<file path="config.mk">
export PLATFORM = ihp-sg13g2
export DESIGN_NAME = reset4_clrseq_flat
export DESIGN_NICKNAME = d
export VERILOG_FILES = /design/src/rtl/reset4_clrseq_if.sv /design/src/rtl/reset4_clrseq.sv /design/src/flat_wrapper.sv
export SDC_FILE = /design/constraint.sdc
export NUM_CORES = 1
export LEC_CHECK = 0
export ABC_AREA = 1
export BUFFER_PORTS_ARGS = -buffer_cell sg13g2_buf_4
export CAP_MARGIN = 40
export CORE_AREA = 20 20 83 86
export CTS_CLUSTER_SIZE = 7
export DETAILED_ROUTE_END_ITERATION = 12
export DIE_AREA = 0 0 103 106
export PLACE_DENSITY = 0.7
export SYNTH_ARGS = -nofsm -noshare
export SYNTH_HDL_FRONTEND = slang
export SYNTH_SLANG_ARGS = --single-unit
</file>
<file path="constraint.sdc">
create_clock -name main_clk_i -period 0.86 [get_ports main_clk_i]
set_input_delay 0.129 -clock main_clk_i [delete_from_list [all_inputs] [get_ports main_clk_i]]
set_output_delay 0.129 -clock main_clk_i [all_outputs]
set_load 0.1 [all_outputs]
</file>
<file path="src/rtl/reset4_clrseq_if.sv">
// ----------------------------------------------------------------------------
// reset4_clrseq_if
// RAM write-port bundle between the clear sequencer and the data RAM.
//
// Handshake: ram_req_o is the request (valid) and ram_ack_i is the accept
// (ready). A word is written in every cycle where both are high. While
// ram_req_o is high, ram_addr_o and ram_wdata_o are stable, and ram_req_o is
// never dropped until it has been acked.
//
// Signals:
//   ram_req_o    master -> slave  write request
//   ram_ack_i    slave  -> master request accepted this cycle
//   ram_addr_o   master -> slave  word address (AWIDTH)
//   ram_wdata_o  master -> slave  write data (DWIDTH)
// ----------------------------------------------------------------------------
interface reset4_clrseq_if #(
    parameter int AWIDTH = 8,
    parameter int DWIDTH = 32
);
    logic              ram_req_o;
    logic              ram_ack_i;
    logic [AWIDTH-1:0] ram_addr_o;
    logic [DWIDTH-1:0] ram_wdata_o;

    modport master (
        output ram_req_o,
        output ram_addr_o,
        output ram_wdata_o,
        input  ram_ack_i
    );

    modport slave (
        input  ram_req_o,
        input  ram_addr_o,
        input  ram_wdata_o,
        output ram_ack_i
    );
endinterface

</file>
<file path="src/rtl/reset4_clrseq.sv">
// ----------------------------------------------------------------------------
// reset4_clrseq
// Clear sequencer behind the reset4 register file. A ctrl.clrall write of 1
// (with ctrl.ena set) walks all DEPTH RAM words writing FILL; a write of 0
// aborts. ctrl.busy is reported back for the whole sequence, and done_o
// pulses for one cycle when the last word has been written.
//
// Ports:
//   main_clk_i          clock
//   main_rst_an_i       asynchronous reset, active low
//   ctrl_ena_i          enable (regf ctrl.ena)
//   ctrl_clrall_wr_i    regf ctrl.clrall write strobe
//   ctrl_clrall_wbus_i  regf ctrl.clrall write value: 1 = start, 0 = abort
//   ctrl_busy_o         sequence active (regf ctrl.busy)
//   done_o              one-cycle pulse on a completed clear
//   ram                 RAM write port (reset4_clrseq_if.master)
//   dbg_state_o         FSM state: 0 = idle, 1 = run, 2 = pause
//
// Handshake: ram_req_o is valid, ram_ack_i is ready; a word is written when
// both are high. Address and data are stable while the request is pending,
// and the request is only withdrawn in the cycle after an ack.
// ----------------------------------------------------------------------------
module reset4_clrseq #(
    parameter int                DEPTH  = 256,
    parameter int                AWIDTH = (DEPTH > 1) ? $clog2(DEPTH) : 1,
    parameter int                DWIDTH = 32,
    parameter logic [DWIDTH-1:0] FILL   = {DWIDTH{1'b0}}
) (
    input  logic                   main_clk_i,
    input  logic                   main_rst_an_i,
    input  logic                   ctrl_ena_i,
    input  logic                   ctrl_clrall_wr_i,
    input  logic                   ctrl_clrall_wbus_i,
    output logic                   ctrl_busy_o,
    output logic                   done_o,
    reset4_clrseq_if.master        ram,
    output logic [1:0]             dbg_state_o
);

    typedef enum logic [1:0] {
        ST_IDLE  = 2'd0,
        ST_RUN   = 2'd1,
        ST_PAUSE = 2'd2
    } state_t;

    localparam logic [AWIDTH-1:0] LAST_ADDR = AWIDTH'(DEPTH - 1);

    state_t            r_state;
    state_t            w_state_nxt;
    logic              r_busy;
    logic              w_busy_nxt;
    logic              r_done;
    logic              w_done_nxt;
    logic              r_req;
    logic              w_req_nxt;
    logic              r_abort;
    logic              w_abort_nxt;
    logic [AWIDTH-1:0] r_addr;
    logic [AWIDTH-1:0] w_addr_nxt;

    logic              w_start;
    logic              w_abort_wr;
    logic              w_abort_any;
    logic              w_last;

    assign w_start     = ctrl_clrall_wr_i & ctrl_clrall_wbus_i;
    assign w_abort_wr  = ctrl_clrall_wr_i & ~ctrl_clrall_wbus_i;
    // An abort written in the same cycle as an ack takes effect on that ack.
    assign w_abort_any = r_abort | w_abort_wr;
    // Compare before incrementing so the counter never wraps.
    assign w_last      = (r_addr == LAST_ADDR);

    always_ff @(posedge main_clk_i or negedge main_rst_an_i) begin
        if (!main_rst_an_i) begin
            r_state <= ST_IDLE;
            r_busy  <= 1'b0;
            r_done  <= 1'b0;
            r_req   <= 1'b0;
            r_abort <= 1'b0;
            r_addr  <= '0;
        end else begin
            r_state <= w_state_nxt;
            r_busy  <= w_busy_nxt;
            r_done  <= w_done_nxt;
            r_req   <= w_req_nxt;
            r_abort <= w_abort_nxt;
            r_addr  <= w_addr_nxt;
        end
    end

    always_comb begin
        w_state_nxt = r_state;
        w_busy_nxt  = r_busy;
        w_done_nxt  = 1'b0;
        w_req_nxt   = r_req;
        w_abort_nxt = r_abort;
        w_addr_nxt  = r_addr;

        case (r_state)
            ST_IDLE: begin
                w_abort_nxt = 1'b0;
                // Starts with ena low and abort writes are ignored here.
                if (w_start && ctrl_ena_i) begin
                    w_state_nxt = ST_RUN;
                    w_busy_nxt  = 1'b1;
                    w_req_nxt   = 1'b1;
                    w_addr_nxt  = '0;
                end
            end

            ST_RUN: begin
                w_abort_nxt = w_abort_any;
                if (ram.ram_ack_i) begin
                    if (w_last) begin
                        // Completion wins over a coincident abort.
                        w_state_nxt = ST_IDLE;
                        w_busy_nxt  = 1'b0;
                        w_req_nxt   = 1'b0;
                        w_addr_nxt  = '0;
                        w_abort_nxt = 1'b0;
                        w_done_nxt  = 1'b1;
                    end else if (w_abort_any) begin
                        w_state_nxt = ST_IDLE;
                        w_busy_nxt  = 1'b0;
                        w_req_nxt   = 1'b0;
                        w_addr_nxt  = '0;
                        w_abort_nxt = 1'b0;
                    end else begin
                        w_addr_nxt = r_addr + AWIDTH'(1);
                        if (!ctrl_ena_i) begin
                            w_state_nxt = ST_PAUSE;
                            w_req_nxt   = 1'b0;
                        end
                    end
                end
            end

            ST_PAUSE: begin
                if (w_abort_any) begin
                    w_state_nxt = ST_IDLE;
                    w_busy_nxt  = 1'b0;
                    w_req_nxt   = 1'b0;
                    w_addr_nxt  = '0;
                    w_abort_nxt = 1'b0;
                end else if (ctrl_ena_i) begin
                    w_state_nxt = ST_RUN;
                    w_req_nxt   = 1'b1;
                end
            end

            default: begin
                w_state_nxt = ST_IDLE;
                w_busy_nxt  = 1'b0;
                w_req_nxt   = 1'b0;
                w_addr_nxt  = '0;
                w_abort_nxt = 1'b0;
            end
        endcase
    end

    assign ctrl_busy_o     = r_busy;
    assign done_o          = r_done;
    assign ram.ram_req_o   = r_req;
    assign ram.ram_addr_o  = r_addr;
    assign ram.ram_wdata_o = FILL;
    assign dbg_state_o     = r_state;

endmodule

</file>
<file path="src/flat_wrapper.sv">
// flat-port wrapper written by rule: the top's interface ports become plain ports
module reset4_clrseq_flat 
#(
    parameter int                DEPTH  = 256,
    parameter int                AWIDTH = (DEPTH > 1) ? $clog2(DEPTH) : 1,
    parameter int                DWIDTH = 32,
    parameter logic [DWIDTH-1:0] FILL   = {DWIDTH{1'b0}}
)
  (main_clk_i, main_rst_an_i, ctrl_ena_i, ctrl_clrall_wr_i, ctrl_clrall_wbus_i, ctrl_busy_o, done_o, dbg_state_o, ram_ram_req_o, ram_ram_addr_o, ram_ram_wdata_o, ram_ram_ack_i);
  reset4_clrseq_if #(.AWIDTH(AWIDTH), .DWIDTH(DWIDTH)) ram_i ();
  input  logic main_clk_i;
  input  logic main_rst_an_i;
  input  logic ctrl_ena_i;
  input  logic ctrl_clrall_wr_i;
  input  logic ctrl_clrall_wbus_i;
  output logic ctrl_busy_o;
  output logic done_o;
  output logic [1:0] dbg_state_o;
  output wire logic [$bits(ram_i.ram_req_o)-1:0] ram_ram_req_o;
  output wire logic [$bits(ram_i.ram_addr_o)-1:0] ram_ram_addr_o;
  output wire logic [$bits(ram_i.ram_wdata_o)-1:0] ram_ram_wdata_o;
  input wire logic [$bits(ram_i.ram_ack_i)-1:0] ram_ram_ack_i;
  assign ram_ram_req_o = ram_i.ram_req_o;
  assign ram_ram_addr_o = ram_i.ram_addr_o;
  assign ram_ram_wdata_o = ram_i.ram_wdata_o;
  assign ram_i.ram_ack_i = ram_ram_ack_i;
  reset4_clrseq #(.DEPTH(DEPTH), .AWIDTH(AWIDTH), .DWIDTH(DWIDTH), .FILL(FILL)) u_core (.main_clk_i(main_clk_i), .main_rst_an_i(main_rst_an_i), .ctrl_ena_i(ctrl_ena_i), .ctrl_clrall_wr_i(ctrl_clrall_wr_i), .ctrl_clrall_wbus_i(ctrl_clrall_wbus_i), .ctrl_busy_o(ctrl_busy_o), .done_o(done_o), .ram(ram_i), .dbg_state_o(dbg_state_o));
endmodule
</file>
Word level (Yosys, flattened, before mapping)
Cells that the tools add are included.
Cells by class
  add/subtract/negate cells: 1
  multipliers: 0
  div/mod/pow operators: 0
  order comparisons: 0
  eq/ne operators: 8
  shifts and indexed selects: 0
  mux-type cells: 32
  bitwise logic cells: 4
  reductions and logical operators: 5
Operator list (count)
  $mux W8: 5
  $pmux W8 S3: 1
  $mux W1: 15
  $mux W2: 7
  $add A8 B1 Y8 const B: 1
  $eq A8 B8 Y1 const B: 1
  $pmux W1 S3: 2
  $pmux W2 S3: 1
  $ne A2 B1 Y1 const B: 2
  $ne A4 B2 Y1 const B: 1
  $reduce_and A4 Y1: 1
  $ne A3 B2 Y1 const B: 1
  $reduce_and A3 Y1: 1
  $and A1 B1 Y1: 2
  $eq A2 B1 Y1 const B: 1
  $eq A2 B2 Y1 const B: 1
  $logic_not A2 Y1: 1
  $ne A2 B2 Y1 const B: 1
  $pmux W1 S2: 1
  $reduce_and A2 Y1: 1
  $logic_and A1 B1 Y1: 1
  $not A1 Y1: 1
  $or A1 B1 Y1: 1
Storage, ports and cells
  register bits after elaboration: 14
  bits in latches: 0
  memory bits (writable): 0
  bits in read-only memories: 0
  bits of input ports: 6
  output and inout port bits: 45
  logic and storage cells: 56
  memories kept: 0

Depth between registers and ports, before layout
Gate-level depths: netlist of run 1.
  word-level depth: 7
  mapped depth: 9
  mapped depth without buffers: 9

Worst setup path after synthesis of run 1
No wires, ideal clock.
  path type: register to register
  start: reg u_core.r_addr[0], in the netlist u_core.ram.ram_addr_o[0]
  end: reg u_core.r_busy, in the netlist u_core.ctrl_busy_o
  setup time: 0.122 ns
  arrival: 1.210 ns
  data required time: 0.738 ns
  slack: -0.472 ns
  cell stages (with the launch flop): 8
  period minus slack after synthesis: 1.332 ns
  cells stage by stage: dfrbpq_1 -> nand3_1 -> nor3_2 -> nand4_1 -> nand2_1 -> nand2_1 -> nand2_1 -> nand2_1
On the way
  word-level cells in the longest chain between the ends: 4
Ends and longest elaborated chain
  start, declared: line reset4_clrseq.sv:58  | logic [AWIDTH-1:0] r_addr;
  start signal, assigned: line reset4_clrseq.sv:87  | r_addr <= w_addr_nxt;
  $eq A8 B8 Y1: line reset4_clrseq.sv:71  | assign w_last = (r_addr == LAST_ADDR);
  $mux W1: line reset4_clrseq.sv:114  | if (w_last) begin
  $mux W1: line reset4_clrseq.sv:113  | if (ram.ram_ack_i) begin
  $pmux W1 S3: line reset4_clrseq.sv:99  | case (r_state)
  end signal, assigned: line reset4_clrseq.sv:83  | r_busy <= w_busy_nxt;
  end, declared: line reset4_clrseq.sv:50  | logic r_busy;
No other way between the ends. The select of a mux whose other input is x is not followed.
A chain may end at the register's enable or synchronous reset.

Worst setup path after layout of run 1
  start: reg u_core.r_addr[0], in the netlist u_core.ram.ram_addr_o[0]
  end: reg u_core.r_addr[7], in the netlist u_core.ram.ram_addr_o[7]
On the way
  word-level cells in the longest chain between the ends: 5
  elaborated cells on any way between the ends: 6
  those cells by class: 1 x add/sub; 1 x eq/ne; 4 x mux
Ends and longest elaborated chain
  $add A8 B1 Y8: line reset4_clrseq.sv:129  | w_addr_nxt = r_addr + AWIDTH'(1);
  $mux W8: line reset4_clrseq.sv:122  | end else if (w_abort_any) begin
  $mux W8 *: line reset4_clrseq.sv:114
  $mux W8 *: line reset4_clrseq.sv:113
  $pmux W8 S3 *: line reset4_clrseq.sv:99
Every way passes the cells marked *; elsewhere a longest branch is shown, timed or not. The select of a mux whose other input is x is not followed.

==> results of run 1 <==
[worst paths after layout]
path	startpoint	to	slack, ps	cells after the start
worst max-delay path	u_core.ram.ram_addr_o[0]	u_core.ram.ram_addr_o[7]	-130	7
worst min-delay path	ram_ram_ack_i	u_core.done_o	140	3
worst max register to register	u_core.ram.ram_addr_o[0]	u_core.ram.ram_addr_o[7]	-130	7
worst min register to register	u_core.ctrl_busy_o	u_core.ctrl_busy_o	320	2
max in group asynchronous	main_rst_an_i	u_core.ram.ram_addr_o[5]	510	2
min in group asynchronous	main_rst_an_i	u_core.r_abort	150	1
[cell families (layout without fill, tap and decap cells)]
logic type	Yosys count	count (layout)	share of synthesized area [%]
AO/OA/AOI/OAI	16	16	10.2
buffers and inverters	47	69	22.1
AND/OR/NAND/NOR	38	38	22.7
flip-flops	13	13	44.5
other	1	32	0.508
[where the power goes]
| part | internal [uW] | total (uW) | switching (uW) |
|---|---|---|---|
| Combinational | 547 | 1850 | 1300 |
| Sequential | 1000 | 1070 | 66.3 |
| Clock | 73.9 | 202 | 128 |
| Total | 1620 | 3120 | 1500 |
[cells in the final DEF, fill, tap and decap left out]
| cell type | count |
|---|---|
| a21oi_1 | 6 |
| buf_1 | 28 |
| nand2b_1 | 2 |
| nor2_1 | 4 |
| nand2b_2 | 1 |
| nor2_2 | 6 |
| tielo | 32 |
| buf_2 | 7 |
| nand2_1 | 6 |
| nand4_1 | 3 |
| dfrbpq_1 | 6 |
| nand3_1 | 6 |
| buf_8 | 1 |
| a21oi_2 | 6 |
| inv_1 | 12 |
| o21ai_1 | 4 |
| inv_4 | 1 |
| nor2b_2 | 1 |
| nand2_2 | 7 |
| inv_8 | 1 |
| buf_4 | 18 |
| inv_2 | 1 |
| dfrbpq_2 | 7 |
| nor3_2 | 2 |
[routing by layer]
| metal | global-route usage [%] | up-vias | part of all wire, % |
|---|---|---|---|
| Metal1 | - | 415 | - |
| Metal4 | 0 | 0 | 2.4 |
| Metal2 | 11.1 | 353 | 54 |
| Metal5 | 0 | - | 0 |
| Metal3 | 6.85 | 20 | 43 |
[Yosys cell counts]
cell and count:
nor2_2 1, nor3_2 1, buf_1 33, nor2_1 9, o21ai_1 4, dfrbpq_1 13, nand2b_1 2, tielo 1
nand2_1 13, nand4_1 3, nor2b_1 1, a21oi_1 12, nand3_1 6, nand2b_2 1, inv_1 14, nor3_1 1
[state kept, by name (all words and copies together), names as in the netlist]
name                   count
u_core.ctrl_busy_o         1
u_core.dbg_state_o         2
u_core.done_o              1
u_core.r_abort             1
u_core.ram.ram_addr_o      8
[area by class of cell]
type / count / area [um2]
Fill cell: 214 / 1680
Sequential cell: 13 / 650
Multi-Input combinational cell: 54 / 557
Timing Repair Buffer: 51 / 524
Tie cell: 32 / 232
Inverter: 14 / 96.2
Clock buffer: 3 / 27.2
Clock inverter: 1 / 5.44
[repair_timing]
item	4_1_cts	5_1_grt
setup buffers	3	5
setup endpoints to repair	12	12
resized for setup	5	16
pin swaps	5	8
cloned	0	0
[tightest hold or removal path: cells and delay by family]
kind | cells | cell delay (ps)
buffers and inverters | 2 | 120
AND/OR/NAND/NOR | 1 | 50
[per-stage QoR]
stage                     util, %  setup TNS [ps]  area, um2
final                        55.4           -1040       2090
after CTS                    52.7            -704       1990
after global placement       50.5            -682       1910
after detailed placement     50.5            -782       1910
after floorplan                 -           -2110       1700
after global routing         55.4           -1940       2090
==> reports/qor.yml, run 1 <==
routed_wl_mm: 3.60
ys_ff_latch: 13
cts.sinks: 13
gp_congestion: 0.575
yosys.area.top_type: "dfrbpq_1"
final_antenna_net_count: 0
grt_max_degree: 9
path_cells: "nand3_1, nor3_2, buf_1, nand2_1, nor2_1, a21oi_1, a21oi_2"
cts_max_level: 1
status: "complete, but fails checks"
grt_pass1_wl_mm: 5.10
avgRoutedWirePerCell_um: 21.4
fin_nets: 175
track_usage_pct: 4.33
fin_skew_ps: 9.08
drive_gt1_share_pct: 35.1
die_x_um: 103
first_iter_violations: 59
start_util_pct: 37.9
ys_seq_area_share_pct: 44.5
min_period_ps: 991
total_power_uw: 3120
startpoint_type: "flip-flop"
finalNonFillerCells: 168
dieArea_um2: 10900
metal4RoutedLength_um: 87
hold_slack_ps: 135
crit_type: "reg -> reg"
setup_slack_ps: -131
wl_metal2_mm: 1.95
cts_tree: "built"
hold_violations: 0
synth.avg_cell_area_um2: 12.4
crit_buf_inv: 1
p_leak_uw: 0.117
boundaryPins: 51
relSlewSlack_pct: 92.0
period_share_pct: 115
fmax_mhz: 1010
num_rows: 16
vias_per_cell: 4.69
crit_family: "simple AND/OR/NAND/NOR gates"
worst_slew_pin_slew_ps: 200
io_buffers: 18
tapCellCount: 0
yosysWarnings: 1
grt_pass1_vias: 790
clk_pin_slew_ps: 80
die_h_um: 106
synth_area_um2: 1430
diodes: 0
peakVddDrop_mv: 9.40
critPathMaxStageDelay_ps: 210
setup_viol: 12
syn_to_final_growth_pct: 46.3
worst_path_max_delay_cell: "dfrbpq_2"
synth.top_cell.area_share_pct: 44.5
power.density_nw_per_um2: 1490
end_kind: "flip-flop"
cts.path.max_buffers: 2
final-max-slew-violation-count: 0
pre_cts_ws_ps: -110
antenna_found_initial: 0
arrival_ps: 1060
yosys-top-cells-area: "dfrbpq_1 45%, buf_1 17%, a21oi_1 7.6%"
postCtsHoldBufs: 0
cp.required_ps: 930
drv_cap: 0
rsz0062_at_grt: "true"
clkLatencyLatePin_ps: 180
path_max_fanout: 3
synth_cell_types: 16
vias: 788
violations: "negative setup slack"
drv_fanout: 0
drtPass1Iterations: 4
dp_cells: 156
hp-class: "in -> reg"
overflow: 0
root_buffer: "buf_2"
cts_buffers: 3
dp_hpwl_mm: 2.75
syn_inst: 115
route.detailed.drc: 0
fp.coreArea_um2: 3770
wl_metal3_mm: 1.57
Power figures use the tool's default switching activity.
==> run 2, diff against run 1 <==
--- a/config.mk
+++ b/config.mk
@@ -12,7 +12,7 @@
 export CTS_CLUSTER_SIZE = 7
 export DETAILED_ROUTE_END_ITERATION = 12
 export DIE_AREA = 0 0 103 106
-export PLACE_DENSITY = 0.7
+export PLACE_DENSITY = 0.67
 export SYNTH_ARGS = -nofsm -noshare
 export SYNTH_HDL_FRONTEND = slang
 export SYNTH_SLANG_ARGS = --single-unit
==> constraint.sdc (replaced) <==
create_clock -name main_clk_i -period 1.02 [get_ports main_clk_i]
set_input_delay 0.153 -clock main_clk_i [delete_from_list [all_inputs] [get_ports main_clk_i]]
set_output_delay 0.153 -clock main_clk_i [all_outputs]
set_load 0.1 [all_outputs]
==> run 2 against run 1 <==
The flow now finishes without violations. Clock-buffer cell count did not move. Critical path depth unchanged. Non-clock buffer count shrank 18. Register-to-register slack gained 190 ps. Sequential share of layout area grew 3.4 points. Power is 24% lower. Worst hold slack improved by 11 ps. Critical path type unchanged. Setup slack improved by 190 ps. Sequential cell count stayed put. Maximum frequency is 3.0% higher. First-iteration DRC count is 41% lower.
==> reports/qor.yml, run 2 (same netlist as run 1, synthesis figures left out) <==
status: "finished clean"
totalNegativeSetupSlack_ps: 0
power.density_nw_per_um2: 1260
cts.path.max_buffers: 2
final-max-slew-violation-count: 0
die_h_um: 106
wl_metal2_mm: 1.53
worst_path_max_delay_cell: "dfrbpq_2"
dp_cells: 140
antenna_found_initial: 0
grt_max_degree: 9
drv_fanout: 0
worst_slew_pin_slew_ps: 206
crit_top_cell: "a21oi_1"
rsz0062_at_grt: "true"
crit_family: "simple AND/OR/NAND/NOR gates"
final_common_cell: "tielo"
clk_pin_slew_ps: 80
place_area_um2: 1780
drtPass1Iterations: 4
postCtsHoldBufs: 0
min_period_ps: 962
critPathMaxStageDelay_ps: 240
end_kind: "flip-flop"
setup_slack_ps: 58.3
final_antenna_net_count: 0
hold_slack_ps: 146
peakVddDrop_mv: 7.27
vias_per_cell: 4.67
startpoint_type: "flip-flop"
path_max_fanout: 6
setup_viol: 0
p_leak_uw: 0.127
hp-class: "in -> reg"
syn_to_final_growth_pct: 31.9
finalNonFillerCells: 150
cts_max_level: 1
crit_buf_inv: 0
num_rows: 16
root_buffer: "buf_2"
io_buffers: 18
routed_wl_mm: 3.16
largest_register_ffs: 8
dieArea_um2: 10900
wl_metal3_mm: 1.50
die_x_um: 103
avgRoutedWirePerCell_um: 21.0
pre_cts_ws_ps: 15.4
fin_skew_ps: 5.02
overflow: 0
diodes: 0
track_usage_pct: 4.12
grt_pass1_vias: 724
tapCellCount: 0
drv_cap: 0
gp_congestion: 0.556
cts_buffers: 3
start_util_pct: 37.9
cp.required_ps: 1080
dp_hpwl_mm: 2.57
layout_common_cells: "32 x tielo, 19 x buf_4, 12 x inv_1, 11 x buf_1, 10 x a21oi_1"
fmax_mhz: 1040
grt_pass1_wl_mm: 4.73
final_area_um2: 1890
arrival_ps: 1020
route.detailed.drc: 0
boundaryPins: 51
relSlewSlack_pct: 91.8
fin_nets: 157
crit_type: "reg -> reg"
path_cells: "nor2_1, nand2_1, nand2_2, nand2b_2, o21ai_1, a21oi_1, a21oi_1"
drive_gt1_share_pct: 31.3
first_iter_violations: 35
clkLatencyLatePin_ps: 170
fp.coreArea_um2: 3770
metal4RoutedLength_um: 125
period_share_pct: 94.3
hold_violations: 0
cts.sinks: 13
cts_tree: "built"
vias: 700
num-fill-cells: 229
## run 2: cell types whose count changed in the layout (fill, tap and decap cells not counted), sizes merged
cell  previous run  this run
buf             54        36
## run 2: power breakdown
part	switching [uW]	internal, uW
Clock	107	62.3
Sequential	49.5	845
Combinational	973	333
## run 2: metrics by stage
stage,power [uW],util [%]
after detailed placement,2160,47.2
after global placement,2160,47.2
final,2370,50.0
after global routing,2500,50.0
after CTS,2330,48.1
after floorplan,1900,-
## run 2: final timing paths
check | depth (start not counted) | slack (ps) | to | from
min reg2reg | 2 | 310 | u_core.r_abort | u_core.r_abort
max in group asynchronous | 2 | 640 | u_core.ram.ram_addr_o[4] | main_rst_an_i
min in group asynchronous | 1 | 180 | u_core.dbg_state_o[0] | main_rst_an_i
max | 7 | 60 | u_core.dbg_state_o[1] | u_core.dbg_state_o[1]
min | 3 | 150 | u_core.done_o | ram_ram_ack_i
max reg2reg | 7 | 60 | u_core.dbg_state_o[1] | u_core.dbg_state_o[1]
## run 2: tightest hold or removal path: cells and delay by family
family	cells	cell delay, ps
buffers and inverters	2	110
and+or+nand+nor	1	40
## run 2: layout make-up
class,count,area (um2),share of cell area [%]
Sequential cell,13,650,34.5
Multi-Input combinational cell,54,506,26.9
Timing Repair Buffer,33,383,20.3
Tie cell,32,232,12.3
Inverter,14,81.6,4.33
Clock buffer,3,27.2,1.44
Clock inverter,1,5.44,0.289
## run 2: metal layers
| metal | vias up | track usage [%] | part of all wire, % |
|---|---|---|---|
| Metal4 | 0 | 0 | 4.0 |
| Metal1 | 378 | - | - |
| Metal2 | 300 | 9.98 | 49 |
| Metal3 | 22 | 6.95 | 47 |
| Metal5 | - | 0 | 0 |
## run 2: repair_timing
action | CTS | global route
setup buffers | 0 | 6
gates resized for setup | 0 | 7
endpoints found under the setup margin | 0 | 8
==> run 3, diff against run 2 <==
--- a/config.mk
+++ b/config.mk
@@ -6,13 +6,14 @@
 export NUM_CORES = 1
 export LEC_CHECK = 0
 export ABC_AREA = 1
-export BUFFER_PORTS_ARGS = -buffer_cell sg13g2_buf_4
+export BUFFER_PORTS_ARGS = -buffer_cell sg13g2_buf_2
 export CAP_MARGIN = 40
 export CORE_AREA = 20 20 83 86
 export CTS_CLUSTER_SIZE = 7
 export DETAILED_ROUTE_END_ITERATION = 12
 export DIE_AREA = 0 0 103 106
 export PLACE_DENSITY = 0.67
+export SETUP_SLACK_MARGIN = 0.2
 export SYNTH_ARGS = -nofsm -noshare
 export SYNTH_HDL_FRONTEND = slang
 export SYNTH_SLANG_ARGS = --single-unit
==> run 3 against run 2 <==
Sequential share of layout area shrank 3.0 points. Cell count is 8.0% higher. Register-to-register slack hardly changed. Maximum frequency decreased by 1.5%. Wire length up 12%. Clock-buffer cell count is the same. Worst hold slack gained 20 ps. Global-route usage increased by 0.32 points. Critical endpoint is now u_core.ram.ram_addr_o[7]. Highest routed layer unchanged.
==> reports/qor.yml, run 3 (same netlist as run 1, synthesis figures left out) <==
status: "finished clean"
multi_input_area_um2: 543
postCtsHoldBufs: 0
worst_path_max_delay_cell: "dfrbpq_2"
die_x_um: 103
cts.path.max_buffers: 2
io_buffers: 18
track_usage_pct: 4.44
p_leak_uw: 0.119
grt_pass1_vias: 791
root_buffer: "buf_2"
path_cells: "nand3_1, nor3_2, buf_1, nand2_1, nor2_1, a21oi_1, a21oi_1"
worst_slew_pin_slew_ps: 215
cts_max_level: 1
layout_common_cells: "32 x tielo, 19 x buf_1, 18 x buf_2, 11 x inv_1"
fin_skew_ps: 10.8
num_rows: 16
start_util_pct: 37.9
grt_max_degree: 9
dp_cells: 138
totalNegativeSetupSlack_ps: 0
syn_to_final_growth_pct: 44.5
dieArea_um2: 10900
register_area_um2: 650
clk_pin_slew_ps: 80
dp_hpwl_mm: 2.58
drtPass1Iterations: 4
hold_violations: 0
fp.coreArea_um2: 3770
grt_pass1_wl_mm: 5.10
critPathMaxStageDelay_ps: 210
boundaryPins: 51
startpoint_type: "flip-flop"
drv_cap: 0
crit_type: "reg -> reg"
first_iter_violations: 34
clkLatencyLatePin_ps: 180
final_common_cell: "tielo"
tapCellCount: 0
setup_slack_ps: 43.5
drv_fanout: 0
final_antenna_net_count: 0
vias_per_cell: 4.67
cp.required_ps: 1070
die_h_um: 106
routed_wl_mm: 3.55
fin_nets: 169
fmax_mhz: 1020
min_period_ps: 976
period_share_pct: 95.7
route.detailed.drc: 0
power.density_nw_per_um2: 1320
crit_top_cell: "a21oi_1"
end_kind: "flip-flop"
largest_register_ffs: 8
drive_gt1_share_pct: 37.0
arrival_ps: 1030
finalNonFillerCells: 162
whs_path_depth: 3
gp_congestion: 0.546
peakVddDrop_mv: 10.0
setup_viol: 0
cts_buffers: 3
vias: 756
antenna_found_initial: 0
pre_cts_ws_ps: 21.8
final-max-slew-violation-count: 0
total_power_uw: 2730
rsz0062_at_grt: "true"
hp-class: "in -> reg"
final_area_um2: 2070
diodes: 0
cts_tree: "built"
place_area_um2: 1680
avgRoutedWirePerCell_um: 21.9
path_max_fanout: 3
overflow: 0
cts.sinks: 13
r2r.worst_path.cells: 7
num-fill-cells: 218
relSlewSlack_pct: 91.4
-- run 3: cell count changes in the layout (fill, tap and decap cells not counted), sizes merged --
cell,change
buf,+12
-- run 3: per-stage QoR --
stage	hold slack, ps	utilization (%)
6_report	166	54.8
5_1_grt	159	54.8
4_1_cts	158	49.2
3_5_place_dp	299	44.5
3_3_place_gp	289	44.5
2_1_floorplan	250	-
-- run 3: final timing paths --
kind	from	to	slack, ps
setup / recovery	u_core.ram.ram_addr_o[1]	u_core.ram.ram_addr_o[7]	40
hold / removal	ram_ram_ack_i	u_core.done_o	170
setup reg to reg	u_core.ram.ram_addr_o[1]	u_core.ram.ram_addr_o[7]	40
hold reg to reg	u_core.ctrl_busy_o	u_core.ctrl_busy_o	320
max in group asynchronous	main_rst_an_i	u_core.ram.ram_addr_o[4]	620
min in group asynchronous	main_rst_an_i	u_core.dbg_state_o[0]	190
-- run 3: area by class of cell --
cell class / instances / share of cell area (%)
tie cells: 32 / 11.2
repair buffers: 45 / 25.1
clock buffers: 3 / 1.32
clock inverters: 1 / 0.263
inverters: 14 / 4.39
multi-input cells: 54 / 26.3
flip-flops and latches: 13 / 31.4
-- run 3: repair_timing --
action / CTS / global route
setup buffers: 15 / 5
resized for setup: 7 / 30
setup endpoints to repair: 13 / 20
pin swaps: 6 / 6
-- run 3: power by group --
group	total, uW	internal (uW)	switching [uW]
clock	170	62.3	107
combinational	1670	577	1090
sequential	899	845	54.0
total	2730	1480	1250
-- run 3: critical path, delay by kind of cell, from the launching register on --
kind / cells / cell delay (ps)
DFF: 1 / 210
buffers and inverters: 1 / 130
and+or+nand+nor: 4 / 390
AOI/OAI and AO/OA: 2 / 130
-- run 3: routing by layer --
metal	track usage [%]	part of all wire, %	routed length, um	vias to the layer above
Metal1	-	-	-	402
Metal3	6.98	42	1480	18
Metal5	0	0	0	-
Metal2	11.4	53	1880	336
Metal4	0	5.2	184	0
